**src/rtl/radix4_booth_arbiter.sv**
```systemverilog
// radix4_booth_arbiter: round-robin front end sharing one radix-4 Booth multiplier among requesters
module radix4_booth_arbiter #(
    parameter int WIDTH          = 8,
    parameter int NUM_REQ        = 4,
    parameter int TIMEOUT_CYCLES = 64
) (
    input  logic                       clk,
    input  logic                       rst,
    input  logic [NUM_REQ-1:0]         i_req_valid,
    output logic [NUM_REQ-1:0]         o_req_ready,
    input  logic [NUM_REQ*WIDTH-1:0]   i_req_a,
    input  logic [NUM_REQ*WIDTH-1:0]   i_req_b,
    output logic                       o_rsp_valid,
    input  logic                       i_rsp_ready,
    output logic [$clog2(NUM_REQ)-1:0] o_rsp_id,
    output logic [2*WIDTH-1:0]         o_rsp_product,
    output logic                       o_rsp_err,
    output logic                       o_mul_en,
    output logic                       o_mul_start,
    output logic [WIDTH-1:0]           o_mul_a,
    output logic [WIDTH-1:0]           o_mul_b,
    input  logic                       i_mul_done,
    input  logic [2*WIDTH-1:0]         i_mul_product
);
    localparam int IDW = $clog2(NUM_REQ);
    localparam int TW  = TIMEOUT_CYCLES > 1 ? $clog2(TIMEOUT_CYCLES) : 1;

    typedef enum logic [2:0] {IDLE_S, ISSUE_S, CLR_S, WAIT_S, RESP_S} state_t;

    state_t             r_state, w_next;
    logic [IDW-1:0]     r_rr_ptr, w_gnt, r_rsp_id;
    logic [TW-1:0]      r_tmo_cnt;
    logic [WIDTH-1:0]   r_mul_a, r_mul_b;
    logic [2*WIDTH-1:0] r_rsp_product;
    logic               r_rsp_valid, r_rsp_err;
    logic               w_found, w_tmo, w_ok, w_busy;

    // Descending scan so the smallest offset from the pointer wins.
    always_comb begin
        w_found = 1'b0;
        w_gnt   = '0;
        for (int k = NUM_REQ; k >= 1; k--) begin
            if (i_req_valid[(int'(r_rr_ptr) + k) % NUM_REQ]) begin
                w_found = 1'b1;
                w_gnt   = IDW'((int'(r_rr_ptr) + k) % NUM_REQ);
            end
        end
    end

    assign w_busy = r_state == CLR_S || r_state == WAIT_S;
    assign w_tmo  = TIMEOUT_CYCLES != 0 && int'(r_tmo_cnt) == TIMEOUT_CYCLES - 1;
    assign w_ok   = r_state == WAIT_S && i_mul_done;

    always_comb begin
        w_next = r_state;
        case (r_state)
            IDLE_S:  w_next = w_found ? ISSUE_S : IDLE_S;
            ISSUE_S: w_next = CLR_S;
            CLR_S:   w_next = !i_mul_done ? WAIT_S : (w_tmo ? RESP_S : CLR_S);
            WAIT_S:  w_next = (i_mul_done || w_tmo) ? RESP_S : WAIT_S;
            RESP_S:  w_next = i_rsp_ready ? IDLE_S : RESP_S;
            default: w_next = IDLE_S;
        endcase
    end

    always_ff @(posedge clk) begin
        if (rst) begin
            r_state       <= IDLE_S;
            r_rr_ptr      <= IDW'(NUM_REQ - 1);
            r_rsp_valid   <= 1'b0;
            r_rsp_err     <= 1'b0;
            r_rsp_id      <= '0;
            r_rsp_product <= '0;
            r_mul_a       <= '0;
            r_mul_b       <= '0;
            r_tmo_cnt     <= '0;
        end else begin
            r_state     <= w_next;
            r_rsp_valid <= w_next == RESP_S;
            if (r_state == IDLE_S && w_found) begin
                r_mul_a  <= i_req_a[int'(w_gnt)*WIDTH +: WIDTH];
                r_mul_b  <= i_req_b[int'(w_gnt)*WIDTH +: WIDTH];
                r_rsp_id <= w_gnt;
                r_rr_ptr <= w_gnt;
            end
            if (r_state == ISSUE_S)
                r_tmo_cnt <= '0;
            else if (w_busy)
                r_tmo_cnt <= r_tmo_cnt + TW'(1);
            if (w_busy && w_next == RESP_S) begin
                r_rsp_product <= w_ok ? i_mul_product : '0;
                r_rsp_err     <= !w_ok;
            end
        end
    end

    assign o_req_ready   = (!rst && r_state == IDLE_S && w_found) ? NUM_REQ'(1) << w_gnt : '0;
    assign o_mul_start   = !rst && r_state == ISSUE_S;
    assign o_mul_en      = !rst && (r_state == ISSUE_S || w_busy);
    assign o_mul_a       = r_mul_a;
    assign o_mul_b       = r_mul_b;
    assign o_rsp_valid   = r_rsp_valid;
    assign o_rsp_id      = r_rsp_id;
    assign o_rsp_product = r_rsp_product;
    assign o_rsp_err     = r_rsp_err;
endmodule

```
**config.mk**
```make
export PLATFORM = ihp-sg13g2
export DESIGN_NAME = radix4_booth_arbiter
export DESIGN_NICKNAME = d
export VERILOG_FILES = /design/src/rtl/radix4_booth_arbiter.sv
export SDC_FILE = /design/constraint.sdc
export NUM_CORES = 1
export LEC_CHECK = 0
export BUFFER_PORTS_ARGS = -buffer_cell sg13g2_buf_2
export CORE_ASPECT_RATIO = 1.4
export CORE_MARGIN = 22
export CORE_UTILIZATION = 30
export CTS_CLUSTER_DIAMETER = 200
export DETAILED_ROUTE_END_ITERATION = 10
export PLACE_DENSITY = 0.65
export SLEW_MARGIN = 30
export SYNTH_ARGS = -nofsm -noshare
export SYNTH_HDL_FRONTEND = slang
export SYNTH_SLANG_ARGS = --single-unit
```
**constraint.sdc**
```tcl
create_clock -name clk -period 2.2 [get_ports clk]
set_clock_uncertainty 0.1 [all_clocks]
set_input_delay 0.11 -clock clk [delete_from_list [all_inputs] [get_ports clk]]
set_output_delay 0.11 -clock clk [all_outputs]
set_load 0.02 [all_outputs]
```
=== Yosys cells after proc, flatten, opt, wreduce, memory -nomap -nowiden ===
Cells that the tools add are included.

* Register bits after elaboration: 47
* Bits of input ports: 88
* Output and inout bits: 42
* Word-level logic and storage cells: 77

* Add/subtract/negate cells: 5
* Order comparisons: 4
* Equality and inequality tests: 6
* Shifts and indexed selects: 3
* Muxes and demuxes: 28
* Bitwise gates (word level): 4
* Reduce and logical (&&, ||, !) cells: 18

{| class="wikitable"
|+ Operator list
! operator !! count
|-
| $shiftx A32 B6 Y8 || 2
|-
| $lt A3 B4 Y1 const B || 4
|-
| $mux W16 || 1
|-
| $pmux W3 S5 || 1
|-
| $mux W1 || 13
|-
| $mux W3 || 4
|-
| $reduce_or A2 Y1 || 5
|-
| $bmux W1 S2 || 4
|-
| $mux W2 || 4
|-
| $logic_and A1 B1 Y1 || 7
|-
| $add A6 B1 Y6 const B || 1
|-
| $eq A3 B2 Y1 const B || 2
|-
| $eq A3 B3 Y1 const B || 2
|-
| $eq A6 B1 Y1 const B || 1
|-
| $add A2 B1 Y2 const B || 2
|-
| $add A2 B2 Y2 const B || 2
|-
| $and A1 B1 Y1 const A || 4
|-
| $mux W4 || 1
|-
| $shl A1 B2 Y4 const A || 1
|-
| $eq A3 B1 Y1 const B || 1
|-
| $logic_not A3 Y1 || 1
|-
| $logic_or A1 B1 Y1 || 3
|-
| $logic_not A1 Y1 || 2
|}

=== Depth between registers and ports, before layout ===
Gate-level depths: netlist of the first run.

* Word-level depth: 14
* Mapped depth: 8

=== Least setup slack after synthesis of the first run ===
No wires, ideal clock.

* Kind: register -> output
* Start point: register r_state[2]
* End point: output port o_req_ready[1]
* Arrival time: 1056 ps
* Data required time: 1990 ps
* Path slack: 934 ps
* Stages on the path, launching flop included: 5
* Buffers on the path: 1
* Path through: dfrbpq_1 -> nor3_1 -> nand2_2 -> buf_8 -> nor4_1

* Longest elaborated chain between the ends: 4

{| class="wikitable"
|+ Ends and longest elaborated chain
! what !! RTL line !! source
|-
| start: declaration || 30 || <nowiki>state_t r_state, w_next;</nowiki>
|-
| start signal: assignment || 78 || <nowiki>r_state <= w_next;</nowiki>
|-
| $logic_not A3 Y1 || 97 || <nowiki>assign o_req_ready = (!rst && r_state == IDLE_S && w_found) ? NUM_REQ'(1) << w_gnt : '0;</nowiki>
|-
| $logic_and A1 B1 Y1 (2 in a row) || 97 ||
|-
| $mux W4 || 97 ||
|-
| end: declaration || 10 || <nowiki>output logic [NUM_REQ-1:0] o_req_ready,</nowiki>
|}

Every way passes these cells.

=== Worst setup path in the final report of the first run ===
* Start point: register r_rr_ptr[1]
* End point: output port o_req_ready[2]

* Longest elaborated chain between the ends: 10
* Elaborated cells on any way between the ends: 27
* Classes of those cells: add/sub (4); shift (1); mux (21); reduce/logical (1)

{| class="wikitable"
|+ Ends and longest elaborated chain
! what !! RTL line !! source
|-
| start: declaration || 31 || <nowiki>logic [IDW-1:0] r_rr_ptr, w_gnt, r_rsp_id;</nowiki>
|-
| start signal: assignment || 69 || <nowiki>r_rr_ptr <= IDW'(NUM_REQ - 1);</nowiki>
|-
| start signal: assignment || 84 || <nowiki>r_rr_ptr <= w_gnt;</nowiki>
|-
| $add A2 B1 Y2 || 43, 45 ||
|-
| $bmux W1 S2 || 43 || <nowiki>if (i_req_valid[(int'(r_rr_ptr) + k) % NUM_REQ]) begin</nowiki>
|-
| $mux W1 (implied by the code) (2 in a row) || 43 ||
|-
| $mux W2 or $mux W1 (tied branches) (4 in a row) || 43 ||
|-
| $shl A1 B2 Y4 or $logic_and A1 B1 Y1 (tied branches) || 97 ||
|-
| $mux W4 (*) || 97 ||
|}

Mark *: on every way between the ends. The rest lies on a longest branch, timed or not. The select of a mux whose other input is x is not followed.

==> results.md, run 1 <==
* Hold WC Path Type: primary input to flop
* Total CTS buffers at 9
* Final Hold Vio Count at 0
* Post-synth top cells: o21ai_1 (47), dfrbpq_1 (46), inv_1 (46)
* Post-synth top area share at 0.419
* Post-DP HPWL at 12.2 mm
* Share of cells above drive strength 1 at 0.256
* Vias in the first global route at 3102
* Yosys warnings at 1
* Outcome: completed
* Synth Area per Inst at 14.5 µm²
* Seq/Total Area, Yosys at 0.419
* Worst rel slew slack at 0.785
* Nets at 650
* Area growth from synthesis to final layout at 29.0%
* Routed WL per cell at 25.6 µm
* Hold_sp: i_mul_product[0]
* Crit end category: primary output
* Setup tns final at 0 ps
* Final Critical Period at 1680 ps
* Syn Inst Count at 370
* Post-CTS Setup Inserts at 0
* CTS tree: done
* Most frequent cell after synthesis: o21ai_1
* Global placement routability congestion at 0.596
* Yosys cell types at 32
* Worst R2R Start: r_rr_ptr[1]
* Hold_buf cts at 0
* Initial Utilization at 0.308
* IO buf count at 129
* Lkg Pwr at 0.687 µW
* Non-Filler Instances at 562
* Largest net degree at the start of global routing at 9
* Worst Path Required at 1990 ps
* WHS Path Cells at 3
* Overall Global Routing Usage at 0.0605
* Synthesized flop and latch total at 46
* Die H at 202 µm
* Wl on Metal2 at 7.04 mm
* Fmax at 595 MHz
* Htree depth at 3
* Metal4 wire length at 223 µm
* Clock latency on the worst-skew pair at 180 ps
* Crit share post-route at 0.764
* Clock root buffer: buf_8
* CTS max path bufs at 2
* Vias at 3017
* Die Wd at 157 µm
* # IOs at 130
* Post-Route WL at 14.4 mm
* # setup viols final at 0
* DRC errors left at 0
* Pre-CTS WS at 563 ps
* Final Max Tran Viols at 0
* Metal3 wire len at 7.15 mm
* Cell row count at 41
* Grt ovf at 0
* Post-place instance area at 0.00671 mm²
* Initial antenna violation count at 0
* Post-route ant nets at 0
* Top cell type by total area after synthesis: dfrbpq_1
* Die ar. at 0.0318 mm²
* Router iterations before antenna repair at 4
* Dpl cells at 551
* R2R Setup Slk at 590 ps
* VDD IR max at 0.00423 V
* Core area at 0.0175 mm²
* Top post-synthesis cells by area: dfrbpq_1 (42%), o21ai_1 (7.9%), a21o_1 (7.1%), and2_1 (6.6%), buf_8 (4.8%)
* R2R Path End: o_mul_a[4]
* 1st-iter DRT viols at 194
* CP Class: flop to primary output
* CTS resizes at 0
* Ant diodes at 0
* Ys flop type: dfrbpq_1
* Crit path max fanout at 8
* Clk slew on worst S/H paths at 30 ps
* Storage element area at 0.00225 mm²
* Multi-input gate area at 0.00249 mm²
* Fill count at 1150
* N_taps at 0
* Synth Cell Area at 0.00538 mm²
* Worst Hold End: o_rsp_product[0]
* WP data arrival at 1470 ps
* Worst Setup Slack, final at 518 ps
* RSZ-0062 raised after global routing: no
* Design area at 0.00694 mm²
* Pwr dens at 369 mW/mm²
* First-pass GRT wire length at 21.0 mm
* Max-fanout violation count at 0
* Crit start category: flop
* Max capacitance violation total at 0
* Vias/cell at 5.37
* CTS sink count at 46
* Slew at the pin closest to its max-slew limit at 539 ps
* Worst reg-to-reg path cell count at 7
==> sequential cells by signal, indices dropped and copies added (netlist names) <==
signal / cells
o_mul_b: 8
r_state: 3
r_rr_ptr: 2
r_tmo_cnt: 6
o_rsp_err: 1
o_mul_a: 8
o_rsp_product: 16
o_rsp_id: 2
==> how the worst max path moves through the flow <==
stage	end	start	slack, ps	depth (start not counted)
after global placement	o_mul_b[4]	i_req_valid[3]	620	8
final	o_req_ready[2]	r_rr_ptr[1]	520	5
after floorplan	o_req_ready[1]	r_state[2]	930	4
after CTS	o_req_ready[2]	r_rr_ptr[1]	490	5
after detailed placement	o_mul_a[4]	i_req_valid[3]	560	8
after global routing	o_req_ready[2]	r_rr_ptr[1]	400	5
==> routing by layer <==
metal,share of wire,track usage,vias to the layer above
Metal5,0,0,-
Metal3,0.50,0.106,59
Metal2,0.49,0.138,1334
Metal1,-,-,1624
Metal4,0.015,0.000565,0
==> worst max-delay path, stage by stage, from the launching register on <==
cell and delay, ps:
dfrbpq_1 170, buf_1 130, a21o_1 130, a221oi_1 460
and3_1 270, buf_2 130
==> logic make-up (layout without fill, tap and decap cells) <==
kind of cell | Yosys count | after routing | share of synthesized area
simple gates | 127 | 127 | 0.212
compound gates | 121 | 121 | 0.235
buf+inv | 69 | 216 | 0.117
xor+xnor | 6 | 6 | 0.0162
other cells | 1 | 46 | 0.00135
flops | 46 | 46 | 0.419
==> power by group <==
| part | internal (µW) | switching (µW) |
|---|---|---|
| clock | 303 | 224 |
| sequential | 1300 | 50.5 |
| combinational | 265 | 417 |
==> layout by cell type, fill, tap and decap left out, types with 3 or more instances in the layout <==
master      n
o21ai_1    47
and2_1     39
buf_1      30
nand3_1     4
nand2_1    23
nor2b_1     3
a221oi_1    4
nand2b_1    3
inv_1      48
a21o_1     30
buf_2     129
nor2_1     15
dfrbpq_1   46
a22oi_1    16
tiehi      46
xor2_1      4
buf_8       9
nor3_1     24
a21oi_1    23
and3_1      3
and4_1      3
==> metrics by stage <==
stage               hold WS (ps)  total power, µW   util
floorplan                    148             1830      -
global placement             179             2030  0.384
detailed placement           195             2040  0.384
CTS                         39.8             2580  0.397
global route                39.5             2690  0.397
finish                      53.5             2560  0.397
==> cell type report <==
type,instances,share of cell area
Multi-Input combinational cell,254,0.359
Tie cell,46,0.0481
Clock inverter,2,0.00157
Clock buffer,9,0.0306
Sequential cell,46,0.325
Inverter,46,0.0361
Timing Repair Buffer,159,0.200
Note: power is estimated with default switching activity, not from simulation.
==> run 2, diff against run 1 <==
clock period = 1.55 ns   (was 2.2 ns; I/O delays follow)
==> results.md, run 2 (synthesis results as in run 1) <==
* Dpl cells at 556
* # setup viols final at 0
* Grt ovf at 0
* IO buf count at 129
* N_taps at 0
* Routed WL per cell at 25.8 µm
* Hold_sp: rst
* Non-Filler Instances at 572
* Clk slew on worst S/H paths at 30 ps
* Htree depth at 3
* Pre-CTS WS at 140 ps
* Area growth from synthesis to final layout at 31.1%
* Largest net degree at the start of global routing at 9
* Total power at 3670 µW
* Overall Global Routing Usage at 0.0626
* Metal3 wire len at 7.39 mm
* Pwr dens at 521 mW/mm²
* Crit start category: flop
* Slew at the pin closest to its max-slew limit at 342 ps
* Share of cells above drive strength 1 at 0.266
* Switching pwr at 989 µW
* Setup tns final at 0 ps
* Worst Setup Slack, final at 137 ps
* Core area at 0.0175 mm²
* Crit share post-route at 0.912
* Comb power frac at 0.275
* Final Max Tran Viols at 0
* Initial antenna violation count at 0
* Die H at 202 µm
* First-pass GRT wire length at 22.0 mm
* Die ar. at 0.0318 mm²
* Metal4 wire length at 119 µm
* CP Class: flop to flop
* CTS tree: done
* Fmax at 708 MHz
* RSZ-0062 raised after global routing: no
* Vias/cell at 5.32
* Outcome: completed
* R2R Path End: o_mul_a[4]
* DRC errors left at 0
* Total CTS buffers at 9
* Nets at 660
* Worst hold slack at 10.6 ps
* CTS max path bufs at 2
* Commonest non-fill, non-tap cell in the layout: buf_2
* Final Hold Vio Count at 0
* Router iterations before antenna repair at 4
* Initial Utilization at 0.308
* Max-fanout violation count at 0
* Lkg Pwr at 0.678 µW
* Clock latency on the worst-skew pair at 170 ps
* WHS Path Cells at 2
* Worst Path Required at 1500 ps
* Wl on Metal2 at 7.25 mm
* Worst reg-to-reg path cell count at 6
* Vias at 3043
* Post-DP HPWL at 12.4 mm
* Vias in the first global route at 3318
* Commonest cells after routing, fill and taps aside: buf_2 (134), inv_1 (48), o21ai_1 (47), dfrbpq_1 (46), tiehi (46)
* Cell row count at 41
* WP data arrival at 1360 ps
* Max capacitance violation total at 0
* Die Wd at 157 µm
* VDD IR max at 0.00986 V
* Max reg flops at 16
* Ant diodes at 0
* # IOs at 130
* Final Critical Period at 1410 ps
* Internal power at 2680 µW
* Worst Hold End: o_rsp_err
* Crit path max fanout at 8
* Hold_buf cts at 0
* CTS sink count at 46
* Clock root buffer: buf_8
* Crit end category: flop
* Sw Share at 0.269
* R2R Setup Slk at 140 ps
* Worst rel slew slack at 0.863
* Global placement routability congestion at 0.597
* Worst R2R Start: r_rr_ptr[0]
* Clock share of power at 0.204
* Sequential share of power at 0.522
* 1st-iter DRT viols at 102
* Hold WC Path Type: primary input to flop
* Post-Route WL at 14.8 mm
* Post-route ant nets at 0
==> run 2: changes by cell type in the layout (fill, tap and decap cells not counted), sizes merged <==
| cell | before | now |
|---|---|---|
| buf | 168 | 178 |
==> run 2: how the worst max path moves through the flow <==
stage           startpoint              to  cells after the start
4_1_cts        r_rr_ptr[1]  o_req_ready[2]                      5
3_3_place_gp   r_rr_ptr[1]      o_mul_a[0]                      6
3_5_place_dp   r_rr_ptr[1]      o_mul_a[3]                      6
5_1_grt         r_state[2]      o_mul_b[2]                      7
6_report       r_rr_ptr[0]      o_mul_a[4]                      6
2_1_floorplan   r_state[2]  o_req_ready[1]                      4
==> run 2: metal layers <==
| layer | global-route usage | share of wire | up-vias |
|---|---|---|---|
| Metal5 | 0 | 0 | - |
| Metal1 | - | - | 1646 |
| Metal3 | 0.111 | 0.50 | 29 |
| Metal4 | 0 | 0.0081 | 0 |
| Metal2 | 0.142 | 0.49 | 1368 |
==> run 2: layout make-up <==
class | count | area (µm²)
fillers | 1159 | 10400
tie cells | 46 | 334
clock inverters | 2 | 10.9
multi-input cells | 254 | 2490
inverters | 46 | 250
flip-flops and latches | 46 | 2250
repair buffers | 169 | 1500
clock buffers | 9 | 212
==> run 2: what timing repair did <==
| action | CTS | global route |
|---|---|---|
| gates resized for setup | 0 | 0 |
| pin swaps | 1 | 1 |
| setup endpoints to repair | 1 | 1 |
| setup buffers | 2 | 3 |
==> run 2: power groups by stage <==
stage                     Sequential, µW  Combinational, µW  Clock (µW)
final                               1920               1010         747
after global routing                1930               1120         822
after CTS                           1920               1010         778
after detailed placement            1930               1000           0
after global placement              1920                996           0
after floorplan                     2000                601           0
==> run 2: metrics by stage <==
| stage | instance area, µm² | utilization |
|---|---|---|
| floorplan | 5700 | - |
| global placement | 6790 | 0.388 |
| detailed placement | 6790 | 0.388 |
| CTS | 7030 | 0.402 |
| global route | 7050 | 0.403 |
| finish | 7050 | 0.403 |
==> run 2: worst max-delay path: stages, from the launching register on <==
cell	delay, ps
dfrbpq_1	250
nand2b_2	140
a21o_1	130
nand3_1	280
buf_4	180
a22oi_1	110
o21ai_1	80
==> run 3, diff against run 2 <==
clock period = 1.6 ns   (was 1.55 ns; I/O delays follow)
==> results.md, run 3 (synthesis results as in run 1) <==
* R2R Path End: o_mul_b[4]
* Fmax at 693 MHz
* Global placement routability congestion at 0.584
* Crit share post-route at 0.902
* Worst rel slew slack at 0.819
* # setup viols final at 0
* Worst Path Required at 1420 ps
* Max reg flops at 16
* Grt ovf at 0
* Clock root buffer: buf_8
* Crit end category: primary output
* Hold_buf cts at 0
* Area growth from synthesis to final layout at 30.0%
* Vias/cell at 5.35
* Pwr dens at 505 mW/mm²
* Core area at 0.0175 mm²
* Worst R2R Start: r_rr_ptr[1]
* Final Critical Period at 1440 ps
* Hold_sp: i_mul_product[15]
* CTS max path bufs at 2
* CTS resizes at 0
* Worst hold slack at 30.9 ps
* Max-fanout violation count at 0
* Router iterations before antenna repair at 4
* CP Class: flop to primary output
* Hold WC Path Type: primary input to flop
* Cell row count at 41
* Commonest non-fill, non-tap cell in the layout: buf_2
* WHS Path Cells at 3
* Routed WL per cell at 25.8 µm
* Ant diodes at 0
* WP data arrival at 1260 ps
* Commonest cells after routing, fill and taps aside: buf_2 (131), inv_1 (48), o21ai_1 (47), dfrbpq_1 (46), tiehi (46)
* CTS tree: done
* Worst reg-to-reg path cell count at 7
* Die H at 202 µm
* Largest net degree at the start of global routing at 9
* Worst Hold End: o_rsp_product[15]
* Final Hold Vio Count at 0
* RSZ-0062 raised after global routing: no
* # IOs at 130
* Overall Global Routing Usage at 0.0616
* Vias in the first global route at 3196
* VDD IR max at 0.00509 V
* Post-route ant nets at 0
* Post-DP HPWL at 12.5 mm
* Die ar. at 0.0318 mm²
* Crit path max fanout at 5
* CTS sink count at 46
* Initial antenna violation count at 0
* Lkg Pwr at 0.678 µW
* Htree depth at 3
* Clk slew on worst S/H paths at 30 ps
* Setup tns final at 0 ps
* Crit start category: flop
* Initial Utilization at 0.308
* Final Max Tran Viols at 0
* Die Wd at 157 µm
* Vias at 3011
* First-pass GRT wire length at 21.8 mm
* DRC errors left at 0
* Max capacitance violation total at 0
* Fill count at 1172
* Share of cells above drive strength 1 at 0.266
* Nets at 651
* N_taps at 0
* Post-Route WL at 14.5 mm
* Slew at the pin closest to its max-slew limit at 455 ps
* Post-CTS Setup Inserts at 0
* Clock latency on the worst-skew pair at 170 ps
* IO buf count at 129
* 1st-iter DRT viols at 133
* Total CTS buffers at 9
* Outcome: completed
* R2R Setup Slk at 160 ps
[run 3: cell types whose count changed in the layout (fill, tap and decap cells not counted), sizes merged]
cell / previous run / this run
buf: 178 / 169
[run 3: cell type report]
class / count / area, µm² / area share
sequential: 46 / 2250 / 0.322
inverter: 46 / 250 / 0.0358
clock buffer: 9 / 212 / 0.0304
timing repair buffer: 160 / 1430 / 0.205
clock inverter: 2 / 10.9 / 0.00156
multi-input combinational: 254 / 2500 / 0.357
tie: 46 / 334 / 0.0478
[run 3: metal layers]
| layer | track usage | up-vias | wire, µm |
|---|---|---|---|
| Metal1 | - | 1621 | - |
| Metal3 | 0.110 | 39 | 7410 |
| Metal2 | 0.139 | 1347 | 7010 |
| Metal4 | 0 | 4 | 117 |
| Metal5 | 0 | - | 7 |
[run 3: metrics by stage]
| stage | area (µm²) | power (µW) | setup WS (ps) | instances | util |
|---|---|---|---|---|---|
| global route | 6990 | 3720 | 11.0 | 563 | 0.400 |
| global placement | 6760 | 2810 | 224 | 552 | 0.386 |
| CTS | 6980 | 3570 | 78.0 | 563 | 0.399 |
| detailed placement | 6760 | 2830 | 190 | 552 | 0.386 |
| floorplan | 5700 | 2520 | 364 | 415 | - |
| finish | 6990 | 3530 | 156 | 563 | 0.400 |
[run 3: critical path, stage by stage, from the launching register on]
cell	delay, ps
dfrbpq_1	200
buf_1	120
a221oi_1	410
and3_1	240
buf_2	120
[run 3: worst max path at each step]
stage / start / endpoint / slack, ps
after floorplan: r_state[2] / o_req_ready[1] / 360
after global placement: r_rr_ptr[1] / o_mul_b[4] / 220
after detailed placement: r_rr_ptr[1] / o_mul_b[4] / 190
after CTS: r_rr_ptr[1] / o_req_ready[3] / 80
after global routing: r_rr_ptr[1] / o_mul_a[5] / 10
final: r_rr_ptr[1] / o_req_ready[2] / 160
[run 3: where the power goes]
| group | switching, µW | internal [µW] |
|---|---|---|
| combinational | 576 | 381 |
| clock | 301 | 417 |
| sequential | 70.6 | 1780 |
